--- src/rtl/irs_trig_pattern_gen_pkg.sv ---
// ---------------------------------------------------------------------------
// irs_trig_pattern_gen_pkg
// Shared definitions for the IRS trigger pattern generator.
//   mode_t   : operating mode encodings (single / burst / continuous).
//   state_t  : sequencer state encodings (IDLE / ARM / PULSE / GAP).
//   norm_mode: folds the reserved mode encoding onto single-shot.
// ---------------------------------------------------------------------------
package irs_trig_pattern_gen_pkg;

    typedef enum logic [1:0] {
        MODE_SINGLE = 2'd0,
        MODE_BURST  = 2'd1,
        MODE_CONT   = 2'd2,
        MODE_RSVD   = 2'd3
    } mode_t;

    typedef enum logic [1:0] {
        ST_IDLE  = 2'd0,
        ST_ARM   = 2'd1,
        ST_PULSE = 2'd2,
        ST_GAP   = 2'd3
    } state_t;

    // The reserved encoding behaves exactly like a single pulse.
    function automatic mode_t norm_mode(input logic [1:0] i_mode);
        mode_t v_mode;
        case (i_mode)
            2'd1:    v_mode = MODE_BURST;
            2'd2:    v_mode = MODE_CONT;
            default: v_mode = MODE_SINGLE;
        endcase
        return v_mode;
    endfunction

endpackage

--- src/rtl/irs_trig_interval_ctr.sv ---
// ---------------------------------------------------------------------------
// irs_trig_interval_ctr
// Loadable down-counter with zero flag, used to time pulse width and gap.
// Ports:
//   clk_i   : clock
//   rst_i   : synchronous active-high reset (count -> 0)
//   load_i  : load value_i (has priority over dec_i)
//   value_i : load value
//   dec_i   : decrement by one, stops at zero
//   zero_o  : count is zero
// ---------------------------------------------------------------------------
module irs_trig_interval_ctr #(
    parameter int W = 16
) (
    input  logic         clk_i,
    input  logic         rst_i,
    input  logic         load_i,
    input  logic [W-1:0] value_i,
    input  logic         dec_i,
    output logic         zero_o
);

    logic [W-1:0] r_count;

    // Count register: load, decrement toward zero, or hold.
    always_ff @(posedge clk_i) begin
        if (rst_i) begin
            r_count <= '0;
        end else if (load_i) begin
            r_count <= value_i;
        end else if (dec_i && (r_count != '0)) begin
            r_count <= r_count - W'(1);
        end else begin
            r_count <= r_count;
        end
    end

    assign zero_o = (r_count == '0);

endmodule

--- src/rtl/irs_trig_pattern_gen.sv ---
// ---------------------------------------------------------------------------
// irs_trig_pattern_gen
// Trigger stimulus generator for the irs_quad_top trigger inputs. Issues a
// single pulse, a counted burst or continuous pulses with programmable
// width, period and L4 mask; holds off new pulses while busy_i is high.
// Ports:
//   clk_i, rst_i        : clock, synchronous active-high reset
//   start_i, stop_i     : single-cycle start / abort requests
//   mode_i              : 0 single, 1 burst, 2 continuous, 3 = single
//   l4_mask_i, width_i, period_i, count_i, offset_i : config, latched at start
//   busy_i              : downstream busy, holds the sequencer in ARM
//   trig_o, trig_l4_o, trig_l4_new_o, trig_offset_o : trigger outputs
//   active_o, done_o, sent_o                        : status
// ---------------------------------------------------------------------------
module irs_trig_pattern_gen
    import irs_trig_pattern_gen_pkg::*;
#(
    parameter int NUM_L4      = 4,
    parameter int WIDTH_BITS  = 4,
    parameter int PERIOD_BITS = 16,
    parameter int COUNT_BITS  = 16,
    parameter int OFFSET_BITS = 9
) (
    input  logic                   clk_i,
    input  logic                   rst_i,
    input  logic                   start_i,
    input  logic                   stop_i,
    input  logic [1:0]             mode_i,
    input  logic [NUM_L4-1:0]      l4_mask_i,
    input  logic [WIDTH_BITS-1:0]  width_i,
    input  logic [PERIOD_BITS-1:0] period_i,
    input  logic [COUNT_BITS-1:0]  count_i,
    input  logic [OFFSET_BITS-1:0] offset_i,
    input  logic                   busy_i,
    output logic                   trig_o,
    output logic [NUM_L4-1:0]      trig_l4_o,
    output logic [NUM_L4-1:0]      trig_l4_new_o,
    output logic [OFFSET_BITS-1:0] trig_offset_o,
    output logic                   active_o,
    output logic                   done_o,
    output logic [COUNT_BITS-1:0]  sent_o
);

    state_t                 r_state;
    mode_t                  r_mode;
    logic [NUM_L4-1:0]      r_mask;
    logic [WIDTH_BITS-1:0]  r_width;
    logic [PERIOD_BITS-1:0] r_period;
    logic [COUNT_BITS-1:0]  r_count;
    logic                   r_pend;
    logic                   r_trig;
    logic [NUM_L4-1:0]      r_l4;
    logic [NUM_L4-1:0]      r_l4_new;
    logic [OFFSET_BITS-1:0] r_offset;
    logic                   r_active;
    logic                   r_done;
    logic [COUNT_BITS-1:0]  r_sent;

    logic [WIDTH_BITS-1:0]  w_width_eff;
    logic [PERIOD_BITS-1:0] w_width_ext;
    logic [PERIOD_BITS-1:0] w_period_eff;
    logic [PERIOD_BITS-1:0] w_gap_len;
    logic                   w_fire;
    logic                   w_last;
    logic                   w_target;
    logic                   w_finish;
    logic                   w_gap_load;
    logic                   w_wid_zero;
    logic                   w_gap_zero;

    function automatic logic [COUNT_BITS-1:0] sat_inc(input logic [COUNT_BITS-1:0] i_v);
        if (i_v == '1) begin
            return i_v;
        end else begin
            return i_v + COUNT_BITS'(1);
        end
    endfunction

    // Effective width W = max(width,1); period clamped so the gap is never negative.
    assign w_width_eff  = (r_width == '0) ? WIDTH_BITS'(1) : r_width;
    assign w_width_ext  = PERIOD_BITS'(w_width_eff);
    assign w_period_eff = (r_period > w_width_ext) ? r_period : (w_width_ext + PERIOD_BITS'(1));
    assign w_gap_len    = w_period_eff - w_width_ext - PERIOD_BITS'(1);

    assign w_fire     = (r_state == ST_ARM) && !stop_i && !busy_i;
    assign w_last     = (r_state == ST_PULSE) && w_wid_zero;
    assign w_finish   = w_last && (w_target || r_pend || stop_i);
    assign w_gap_load = w_last && !w_finish && (w_gap_len != '0);

    // Pulse target: sent_o already counts the current pulse while it is high.
    always_comb begin
        w_target = 1'b0;
        case (r_mode)
            MODE_SINGLE: w_target = 1'b1;
            MODE_BURST:  w_target = (r_sent == r_count);
            default:     w_target = 1'b0;
        endcase
    end

    irs_trig_interval_ctr #(.W(WIDTH_BITS)) u_width_ctr (
        .clk_i   (clk_i),
        .rst_i   (rst_i),
        .load_i  (w_fire),
        .value_i (w_width_eff - WIDTH_BITS'(1)),
        .dec_i   (r_state == ST_PULSE),
        .zero_o  (w_wid_zero)
    );

    irs_trig_interval_ctr #(.W(PERIOD_BITS)) u_gap_ctr (
        .clk_i   (clk_i),
        .rst_i   (rst_i),
        .load_i  (w_gap_load),
        .value_i (w_gap_len - PERIOD_BITS'(1)),
        .dec_i   (r_state == ST_GAP),
        .zero_o  (w_gap_zero)
    );

    // Sequencer with all outputs registered alongside the state.
    always_ff @(posedge clk_i) begin
        if (rst_i) begin
            r_state  <= ST_IDLE;
            r_mode   <= MODE_SINGLE;
            r_mask   <= '0;
            r_width  <= '0;
            r_period <= '0;
            r_count  <= '0;
            r_pend   <= 1'b0;
            r_trig   <= 1'b0;
            r_l4     <= '0;
            r_l4_new <= '0;
            r_offset <= '0;
            r_active <= 1'b0;
            r_done   <= 1'b0;
            r_sent   <= '0;
        end else begin
            r_done   <= 1'b0;
            r_l4_new <= '0;
            case (r_state)
                ST_IDLE: begin
                    if (start_i) begin
                        r_mode   <= norm_mode(mode_i);
                        r_mask   <= l4_mask_i;
                        r_width  <= width_i;
                        r_period <= period_i;
                        r_count  <= count_i;
                        r_offset <= offset_i;
                        r_sent   <= '0;
                        r_pend   <= 1'b0;
                        // An empty burst completes immediately without arming.
                        if ((norm_mode(mode_i) == MODE_BURST) && (count_i == '0)) begin
                            r_done <= 1'b1;
                        end else begin
                            r_state  <= ST_ARM;
                            r_active <= 1'b1;
                        end
                    end
                end
                ST_ARM: begin
                    if (stop_i) begin
                        r_state  <= ST_IDLE;
                        r_active <= 1'b0;
                        r_done   <= 1'b1;
                    end else if (!busy_i) begin
                        r_state  <= ST_PULSE;
                        r_trig   <= 1'b1;
                        r_l4     <= r_mask;
                        r_l4_new <= r_mask;
                        r_sent   <= sat_inc(r_sent);
                    end
                end
                ST_PULSE: begin
                    if (w_finish) begin
                        r_state  <= ST_IDLE;
                        r_trig   <= 1'b0;
                        r_l4     <= '0;
                        r_active <= 1'b0;
                        r_done   <= 1'b1;
                        r_pend   <= 1'b0;
                    end else if (w_last) begin
                        r_trig  <= 1'b0;
                        r_l4    <= '0;
                        r_state <= (w_gap_len == '0) ? ST_ARM : ST_GAP;
                    end else if (stop_i) begin
                        // Abort is deferred so the pulse is never truncated.
                        r_pend <= 1'b1;
                    end
                end
                ST_GAP: begin
                    if (stop_i) begin
                        r_state  <= ST_IDLE;
                        r_active <= 1'b0;
                        r_done   <= 1'b1;
                    end else if (w_gap_zero) begin
                        r_state <= ST_ARM;
                    end
                end
                default: begin
                    r_state <= ST_IDLE;
                end
            endcase
        end
    end

    assign trig_o        = r_trig;
    assign trig_l4_o     = r_l4;
    assign trig_l4_new_o = r_l4_new;
    assign trig_offset_o = r_offset;
    assign active_o      = r_active;
    assign done_o        = r_done;
    assign sent_o        = r_sent;

endmodule

--- config.mk ---
export PLATFORM = asap7
export DESIGN_NAME = irs_trig_pattern_gen
export DESIGN_NICKNAME = d
export VERILOG_FILES = /design/src/rtl/irs_trig_pattern_gen_pkg.sv /design/src/rtl/irs_trig_interval_ctr.sv /design/src/rtl/irs_trig_pattern_gen.sv
export SDC_FILE = /design/constraint.sdc
export NUM_CORES = 1
export LEC_CHECK = 0
export BUFFER_PORTS_ARGS = -buffer_cell BUFx4_ASAP7_75t_R
export CAP_MARGIN = 20
export CORE_ASPECT_RATIO = 0.7
export CORE_MARGIN = 0.5
export CORE_UTILIZATION = 45
export CORNER = BC
export DETAILED_ROUTE_END_ITERATION = 6
export GPL_TIMING_DRIVEN = 1
export PLACE_DENSITY = 0.66
export SYNTH_ARGS = -nofsm -noshare
export SYNTH_HDL_FRONTEND = slang
export SYNTH_SLANG_ARGS = --single-unit
--- constraint.sdc ---
# times in ps, capacitances in fF
create_clock -name clk_i -period 589 [get_ports clk_i]
set_input_delay 29.45 -clock clk_i [delete_from_list [all_inputs] [get_ports clk_i]]
set_output_delay 29.45 -clock clk_i [all_outputs]
set_load 5 [all_outputs]
==> summary.md, run 1 <==
| Metric | Value |
|---|---|
| Status | `finished, final reports clean` |
| Reg clk slew, reported paths | `23 ps` |
| Rel. slew slack | `23.1%` |
| Gate power share | `59.2%` |
| Wire length per cell | `2.04 um` |
| Routability congestion estimate | `0.609` |
| DP HPWL | `1310 um` |
| Max Buffers Root-to-Sink | `2` |
| Worst path arrival time | `550 ps` |
| Fill cells | `945` |
| Max-slew violations | `0` |
| Detail Route M3 WL | `733 um` |
| Final worst setup slack | `81.0 ps` |
| Vias per cell | `7.40` |
| Highest Signal Layer | `M5` |
| PD cells | `14100 nW/um^2` |
| DRT M2 WL | `838 um` |
| Worst-Skew Late Latency | `50 ps` |
| Setup TNS | `0 ps` |
| CTS tree | `done` |
| Mean area per synthesized cell | `0.127 sq um` |
| Async SR Flop Fraction | `0%` |
| Ranking of synthesized cells by area | `DFFHQNx1 34%, OA211x2 8.9%, NAND2x1 6.5%` |
| Clock Power Share | `9.8%` |
| Final hold vios | `0` |
| Cell accounting for the most synthesized area | `DFFHQNx1` |
| # DRC | `0` |
| Placed cell count | `816` |
| First-pass GRT wire length | `2800 um` |
| Int Power | `0.850 mW` |
| NumNets Final | `834` |
| Setup WS pre-CTS | `80.9 ps` |
| Fin cells | `864` |
| Startpoint types | `flip-flop` |
| Critical path type | `flip-flop to flip-flop` |
| Routed wl M4 | `163 um` |
| Vias in the first global route | `5787` |
| Worst-Margin Slew | `246 ps` |
| GRT Residual Overflow | `0` |
| Net Count, Synth | `735` |
| Row count | `42` |
| Cell count after synthesis | `677` |
| Io pins | `92` |
| NetSw | `0.548 mW` |
| Final min period | `508 ps` |
| Top_reg_cell synth | `DFFHQNx1` |
| Seq/Total Area, Yosys | `34.2%` |
| Worst Skew | `4.10 ps` |
| Max-cap violations | `0` |
| Most common cell in the netlist | `DFFHQNx1` |
| Unrepaired setup endpoints after global routing | `no` |
| LEAKAGE | `65.2 nW` |
| Initial DRC Count | `163` |
| Crit end category | `flip-flop` |
| Final WL | `1760 um` |
| Post-CTS Setup Bufs | `0` |
| Die Ht | `12.6 um` |
| Crit path required time | `631 ps` |
| Worst-path fanout max | `15` |
| Final setup violation count | `0` |
| Final period util | `86.3%` |
| Sw Share | `39.2%` |
| ANT cells | `0` |
| Synth unique cells | `42` |
| Port Buf Inserts | `91` |
| Die Area | `221 sq um` |
| Largest net degree at the start of global routing | `76` |
| Synth Register Bits | `101` |
| Synth Warn # | `1` |
| Ratio of cells with drive above 1 in the final layout | `44.1%` |
| Clk root buf | `BUFx4` |
| H-tree levels | `3` |
| Maximum VDD drop | `5.30 mV` |
| All-Layer GR Usage | `9.69%` |
| Flop pwr share | `31.0%` |
| Area growth, synth to finish | `14.7%` |
| Drt pass-1 iters | `4` |
| Core Region | `187 sq um` |
| CTS Buf Count | `9` |
| Worst Hold Class | `input port to flip-flop` |
| Die width | `17.5 um` |
| Initial Utilization | `46.1%` |
| Clock sink count | `101` |
| Post-Syn Area | `86.2 sq um` |
| Antenna Violating Nets Remaining | `0` |
| Vias after detailed routing | `6390` |
| Top post-synthesis cells by count | `101 x DFFHQNx1, 78 x INVx1, 66 x OA211x2` |
| Fmax | `1.97 GHz` |
| Synth top area share | `34.2%` |
-- metrics by stage --
step / area [sq um] / power (mW) / hold WS [ps] / util, %
final: 98.8 / 1.40 / 2.51 / 52.9
after global routing: 98.8 / 1.45 / 0.131 / 52.9
after CTS: 96.4 / 1.39 / 0.135 / 51.6
after detailed placement: 95.0 / 1.26 / 35.5 / 50.8
after global placement: 95.0 / 1.26 / 35.6 / 50.8
after floorplan: 86.2 / 1.17 / 34.7 / -
-- final timing paths --
| path | to | slack [ps] | cells past startpoint | from |
|---|---|---|---|---|
| worst min-delay path | u_gap_ctr.r_count[8]$_SDFFE_PP0P_ | 3 | 2 | rst_i |
| worst min register to register | trig_l4_o[2]$_SDFFE_PP0P_ | 36 | 1 | trig_l4_o[2]$_SDFFE_PP0P_ |
| worst max register to register | u_gap_ctr.r_count[14]$_SDFFE_PP0P_ | 81 | 15 | r_width[2]$_SDFFE_PP0P_ |
| worst max-delay path | u_gap_ctr.r_count[14]$_SDFFE_PP0P_ | 81 | 15 | r_width[2]$_SDFFE_PP0P_ |
-- power by group through the flow --
stage | Sequential (mW) | Combinational, mW | Clock (mW)
after global placement | 0.444 | 0.813 | 0
after floorplan | 0.425 | 0.749 | 0
after detailed placement | 0.445 | 0.817 | 0
after global routing | 0.438 | 0.861 | 0.147
final | 0.433 | 0.828 | 0.137
after CTS | 0.433 | 0.820 | 0.139
-- cell type report --
cell class,instances,area (sq um),area share (%)
multi-input cells,457,50.0,50.6
flip-flops and latches,101,29.5,29.8
repair buffers,126,11.9,12.0
inverters,81,3.59,3.63
well taps,84,2.45,2.48
clock buffers,10,0.991,1.00
clock inverters,5,0.452,0.457
-- metal layers --
| metal | vias to the layer above | global-route usage (%) |
|---|---|---|
| M1 | 2545 | - |
| M2 | 3436 | 27.1 |
| M3 | 365 | 16.0 |
| M4 | 44 | 3.15 |
| M5 | 0 | 1.56 |
| M6 | 0 | 0 |
| M7 | - | 0 |
-- placed cells by master (no fill, tap or decap), types with 7 or more instances in the layout --
cell,count
OA211x2,66
BUFx4,100
AND3x1,33
AOI21x1,18
OR3x1,22
INVx1,78
OA21x2,13
AND4x1,13
XNOR2x2,27
OAI21x1,8
NAND2x1,64
DFFHQNx1,101
OR5x1,7
XOR2x2,7
OR2x2,36
OR4x1,14
BUFx2,34
AO21x1,25
NOR2x1,18
AND2x2,29
-- worst max-delay path: stages (launching register included) --
cell and delay, ps:
DFFHQNx1 66, AND2x4 28, OR4x1 29, AO31x2 22, NAND2x2 29, AO21x1 24
FAx1 63, OR3x1 32, AOI21x1 13, NAND2x1 9, OR4x2 37, NAND2x1 35
AO21x1 28, AND4x2 33, AND5x1 31, AO221x2 17
-- sequential cells by signal (all words and copies together) (netlist names), 4 cells and up --
signal               cells
trig_l4_o                4
u_gap_ctr.r_count       16
r_width                  4
r_period                16
r_mask                   4
trig_l4_new_o            4
r_count                 16
sent_o                  16
trig_offset_o            9
u_width_ctr.r_count      4
-- kinds of logic (layout without fill, tap and decap cells) --
| logic type | after synthesis | count (layout) | synth area share, % |
|---|---|---|---|
| fa+ha+maj | 2 | 2 | 0.474 |
| buf+inv | 119 | 222 | 7.78 |
| compound gates | 169 | 169 | 24.1 |
| xor+xnor | 34 | 34 | 6.33 |
| simple gates | 252 | 252 | 27.2 |
| flops | 101 | 101 | 34.2 |
-- what timing repair did --
action | in CTS | in global routing
endpoints found under the hold margin | 0 | 33
resized for setup | 0 | 0
hold buffers | 0 | 33
Power figures use the tool's default switching activity.
==> run 2, diff against run 1 <==
CORE_ASPECT_RATIO = not set   (was 0.7)
PLACE_DENSITY = 0.67   (was 0.66)
SLEW_MARGIN = 15   (was not set)
==> run 2 against run 1 <==
Effect of this change:
- worst setup slack improved by 6.0 ps
- flip-flop and latch count did not move
- cell area rose by 3.7%
- die area fell by 0.20%
- clock-buffer cell count rose by 2
- global-route usage fell by 0.40 points
- register-to-register slack improved by 6 ps
- cell count rose by 3.4%
- first-iteration DRC count rose by 7.4%
- clock power rose by 49%
- wire length fell by 4.3%
- fmax rose by 1.2%
- largest cell class unchanged
- largest power group unchanged
==> summary.md, run 2 (same netlist as run 1, synthesis figures left out) <==
| Metric | Value |
|---|---|
| Int Power | `0.909 mW` |
| Chain of cells forming the critical path | `AND2x4 > OR4x1 > AO31x2 > NAND2x2 > AO21x1 > FAx1 > OR3x1 > AOI21x1 > NAND2x1 > OR4x2 > NAND2x1 > BUFx3 > NOR3x1 > AO21x1 > XOR2x2 > OA211x2` |
| PD cells | `14400 nW/um^2` |
| Delay of the slowest cell on the worst path | `66 ps` |
| Fmax | `1.99 GHz` |
| Vias after detailed routing | `6291` |
| Core Region | `190 sq um` |
| Die Area | `220 sq um` |
| Maximum VDD drop | `3.94 mV` |
| H-tree levels | `3` |
| ANT cells | `0` |
| Final period util | `85.2%` |
| Worst path arrival time | `544 ps` |
| NetSw | `0.560 mW` |
| Routed wl M4 | `96 um` |
| Antenna Violating Nets Remaining | `0` |
| Crit end category | `flip-flop` |
| Io pins | `92` |
| Die width | `14.8 um` |
| Drt pass-1 iters | `4` |
| Final worst setup slack | `86.9 ps` |
| Worst Hold Class | `input port to flip-flop` |
| Max-cap violations | `0` |
| Vias per cell | `7.04` |
| Final WL | `1690 um` |
| Startpoint types | `flip-flop` |
| Vias in the first global route | `5866` |
| Final hold vios | `0` |
| Detail Route M3 WL | `816 um` |
| Max Buffers Root-to-Sink | `2` |
| Unrepaired setup endpoints after global routing | `no` |
| Max-slew violations | `0` |
| Clock Power Share | `13.8%` |
| Ratio of cells with drive above 1 in the final layout | `44.9%` |
| Post-route cell area | `102 sq um` |
| Setup TNS | `0 ps` |
| Post-cts sizing count | `0` |
| Worst-Margin Slew | `154 ps` |
| Clock sink count | `101` |
| Initial DRC Count | `175` |
| Setup WS pre-CTS | `87.3 ps` |
| Area growth, synth to finish | `18.9%` |
| NumNets Final | `844` |
| Worst-Skew Late Latency | `52 ps` |
| Slowest-stage cell, CP | `DFFHQNx1` |
| First-pass GRT wire length | `2740 um` |
| Port Buf Inserts | `91` |
| Routability congestion estimate | `0.562` |
| DP HPWL | `1270 um` |
| Row count | `51` |
| LEAKAGE | `67.7 nW` |
| Initial Utilization | `45.4%` |
| Rel. slew slack | `51.8%` |
| Die Ht | `14.8 um` |
| Wire length per cell | `1.89 um` |
| Final setup violation count | `0` |
| Status | `finished, final reports clean` |
| Worst Skew | `5.45 ps` |
| Gate power share | `56.6%` |
| CTS tree | `done` |
| DRT M2 WL | `720 um` |
| Largest net degree at the start of global routing | `76` |
| Placed inst area | `95.5 sq um` |
| Crit path required time | `631 ps` |
| Worst-path fanout max | `15` |
| All-Layer GR Usage | `9.29%` |
| CTS Buf Count | `9` |
| Worst hold slack | `2.20 ps` |
| Sw Share | `38.1%` |
| Critical path type | `flip-flop to flip-flop` |
| Commonest cells after routing, fill and taps aside | `101 x DFFHQNx1, 100 x BUFx4, 78 x INVx1` |
| Reg clk slew, reported paths | `23 ps` |
| Clk root buf | `BUFx4` |
| Flop pwr share | `29.5%` |
| Most common cell after layout, fill and taps aside | `DFFHQNx1` |
| Total power | `1.47 mW` |
| # DRC | `0` |
| Final min period | `502 ps` |
| GRT Residual Overflow | `0` |
run 2: cell count changes in the layout (fill, tap and decap cells not counted):
cell / change
BUFx16f: +2
INVx6: -2
CKINVDCx8: +2
INVx3: -3
CKINVDCx5p33: +2
BUFx12: +1
BUFx2: +7
BUFx24: +2
run 2: final timing paths:
kind | startpoint | end | slack [ps] | depth (start not counted)
hold reg to reg | trig_l4_o[2]$_SDFFE_PP0P_ | trig_l4_o[2]$_SDFFE_PP0P_ | 38 | 1
hold / removal | period_i[1] | r_period[1]$_SDFFE_PP0P_ | 2 | 2
setup / recovery | r_width[2]$_SDFFE_PP0P_ | u_gap_ctr.r_count[5]$_SDFFE_PP0P_ | 87 | 16
setup reg to reg | r_width[2]$_SDFFE_PP0P_ | u_gap_ctr.r_count[5]$_SDFFE_PP0P_ | 87 | 16
run 2: power by group through the flow:
stage	Clock (mW)	Combinational, mW	Sequential, mW
after global routing	0.213	0.865	0.439
after global placement	0	0.811	0.444
after CTS	0.206	0.820	0.434
final	0.204	0.832	0.434
after floorplan	0	0.749	0.425
after detailed placement	0	0.816	0.445
run 2: final cells by class:
class                      instances  area [sq um]
clock buffer                      12          2.03
clock inverter                     4          1.28
fill                             963          87.2
inverter                          81          3.59
multi-input combinational        457          50.0
sequential                       101          29.5
tap                              102          2.97
timing repair buffer             136          13.1
run 2: timing repair:
action,CTS,global route
hold endpoints to repair,12,29
setup buffers,0,0
hold buffers,12,29
run 2: through the flow:
step,util [%],instances
global route,54.0,893
CTS,52.6,862
detailed placement,50.4,834
finish,54.0,893
floorplan,-,677
global placement,50.4,834
run 2: critical path: cells and delay by family (launching register included):
family	cells	cell delay (ps)
adder cells (fa/ha/maj)	1	61
XOR/XNOR	1	25
AND/OR/NAND/NOR	8	207
AO/OA/AOI/OAI	5	98
buffers and inverters	1	31
flip-flops	1	66
run 2: routing by layer:
metal	vias to the layer above	track usage, %	share of wire (%)
M7	-	0	0
M6	0	0	0
M5	0	2.86	3.0
M4	73	1.85	5.7
M3	313	17.8	48
M2	3338	22.9	43
M1	2567	-	-
==> run 3, diff against run 2 <==
clock period = 470 ps   (was 589 ps; I/O delays follow)
==> run 3 against run 2 <==
Effect of this change:
- combinational power increased by 30%
- critical path depth unchanged
- cell area increased by 0.48%
- die area unchanged
- sequential power increased by 23%
- sequential share of layout area decreased by 0.12 points
- worst hold slack improved by 3.9 ps
- clock-buffer cell count decreased by 2
- critical path type unchanged
- critical endpoint is now u_gap_ctr.r_count[14]$_SDFFE_PP0P_
- largest cell class unchanged
- highest routed layer unchanged
==> summary.md, run 3 (same netlist as run 1, synthesis figures left out) <==
| Metric | Value |
|---|---|
| Max-cap violations | `0` |
| LEAKAGE | `68.0 nW` |
| Die Area | `220 sq um` |
| Vias per cell | `6.96` |
| Initial DRC Count | `160` |
| Worst-Margin Slew | `169 ps` |
| Worst path arrival time | `502 ps` |
| Final worst setup slack | `10.6 ps` |
| Die width | `14.8 um` |
| Clock sink count | `101` |
| Initial Utilization | `45.4%` |
| Critical path type | `flip-flop to flip-flop` |
| Maximum VDD drop | `4.14 mV` |
| Worst-Skew Late Latency | `53 ps` |
| Io pins | `92` |
| All-Layer GR Usage | `9.51%` |
| # DRC | `0` |
| Worst-path fanout max | `16` |
| Final setup violation count | `0` |
| Final min period | `459 ps` |
| First-pass GRT wire length | `2820 um` |
| Area growth, synth to finish | `19.4%` |
| Max Buffers Root-to-Sink | `2` |
| GRT Residual Overflow | `0` |
| Row count | `51` |
| Rel. slew slack | `47.1%` |
| Depth of the worst register-to-register path | `16` |
| Crit path required time | `513 ps` |
| Post-route cell area | `103 sq um` |
| Core Region | `190 sq um` |
| Crit end category | `flip-flop` |
| CTS Buf Count | `9` |
| Critical path origin | `r_period[14]$_SDFFE_PP0P_` |
| Reg clk slew, reported paths | `27 ps` |
| Routability congestion estimate | `0.577` |
| DP HPWL | `1260 um` |
| Clk root buf | `BUFx4` |
| Hold Path Sink | `r_count[12]$_SDFFE_PP0P_` |
| NumNets Final | `866` |
| H-tree levels | `3` |
| Vias in the first global route | `6207` |
| Worst Skew | `5.26 ps` |
| Final period util | `97.8%` |
| Fmax | `2.18 GHz` |
| Placed inst area | `96.6 sq um` |
| Cell count of the worst hold path | `3` |
| Ratio of cells with drive above 1 in the final layout | `46.5%` |
| Largest net degree at the start of global routing | `53` |
| Setup WS pre-CTS | `12.6 ps` |
| Status | `finished, final reports clean` |
| Worst r2r src | `r_period[14]$_SDFFE_PP0P_` |
| ANT cells | `0` |
| Worst Hold Class | `input port to flip-flop` |
| Final hold vios | `0` |
| Setup TNS | `0 ps` |
| Min-delay src | `count_i[12]` |
| Startpoint types | `flip-flop` |
| Final WL | `1690 um` |
| PD cells | `17700 nW/um^2` |
| Commonest cells after routing, fill and taps aside | `100 x DFFHQNx1, 100 x BUFx4, 78 x INVx1` |
| Reg-to-reg endpoint | `u_gap_ctr.r_count[14]$_SDFFE_PP0P_` |
| R2R Setup Slk | `11 ps` |
| Worst hold slack | `6.08 ps` |
| Wire length per cell | `1.85 um` |
| Drt pass-1 iters | `3` |
| Vias after detailed routing | `6365` |
| Final Core Density | `54.3%` |
| CTS tree | `done` |
| Antenna Violating Nets Remaining | `0` |
| Port Buf Inserts | `91` |
| Die Ht | `14.8 um` |
| Max-slew violations | `0` |
[run 3: critical path: stages, from the launching register on]
cell	delay, ps
DFFHQNx1	48
AND5x1	35
AND4x1	26
OA211x2	31
AND2x4	20
OA21x2	16
AO21x1	15
FAx1	40
OR3x1	26
AOI21x1	12
NAND2x1	9
OR4x2	38
AND2x4	26
OAI21x1	20
AND4x2	34
AND5x1	30
AO221x2	17
[run 3: final cells by class]
cell class,count,area [sq um]
fill,978,86.7
multi-input combinational,457,50.0
sequential,101,29.5
timing repair buffer,158,14.4
inverter,81,3.59
tap,102,2.97
clock inverter,6,1.33
clock buffer,10,1.15
[run 3: through the flow]
step,cells,power [mW]
finish,915,1.82
global route,915,1.88
CTS,914,1.81
detailed placement,847,1.60
global placement,847,1.60
floorplan,677,1.47
[run 3: repair_timing]
item	CTS	global route
hold buffers	51	0
setup endpoints to repair	0	1
gates resized for setup	0	1
setup buffers	0	1
hold endpoints to repair	57	0
[run 3: report_power, final]
| group | switching (mW) | leakage, nW | internal [mW] |
|---|---|---|---|
| sequential | 0.0758 | 16.5 | 0.459 |
| clock | 0.132 | 1.54 | 0.0745 |
| combinational | 0.500 | 50.0 | 0.575 |
| total | 0.708 | 68.0 | 1.11 |
[run 3: worst max-delay path by stage]
stage	endpoint	slack (ps)	depth (start not counted)
after floorplan	u_gap_ctr.r_count[13]$_SDFFE_PP0P_	0.8	17
after global placement	u_gap_ctr.r_count[14]$_SDFFE_PP0P_	18	16
after detailed placement	u_gap_ctr.r_count[14]$_SDFFE_PP0P_	13	16
after CTS	u_gap_ctr.r_count[14]$_SDFFE_PP0P_	13	16
after global routing	u_gap_ctr.r_count[14]$_SDFFE_PP0P_	-1	16
final	u_gap_ctr.r_count[14]$_SDFFE_PP0P_	11	16
[run 3: routing by layer]
metal  up-vias  track usage (%)  wire length, um
M6           0                0                0
M3         301             18.9              828
M7           -                0                0
M5           0             2.46               42
M2        3389             22.7              724
M1        2610                -                -
M4          65             2.28               98
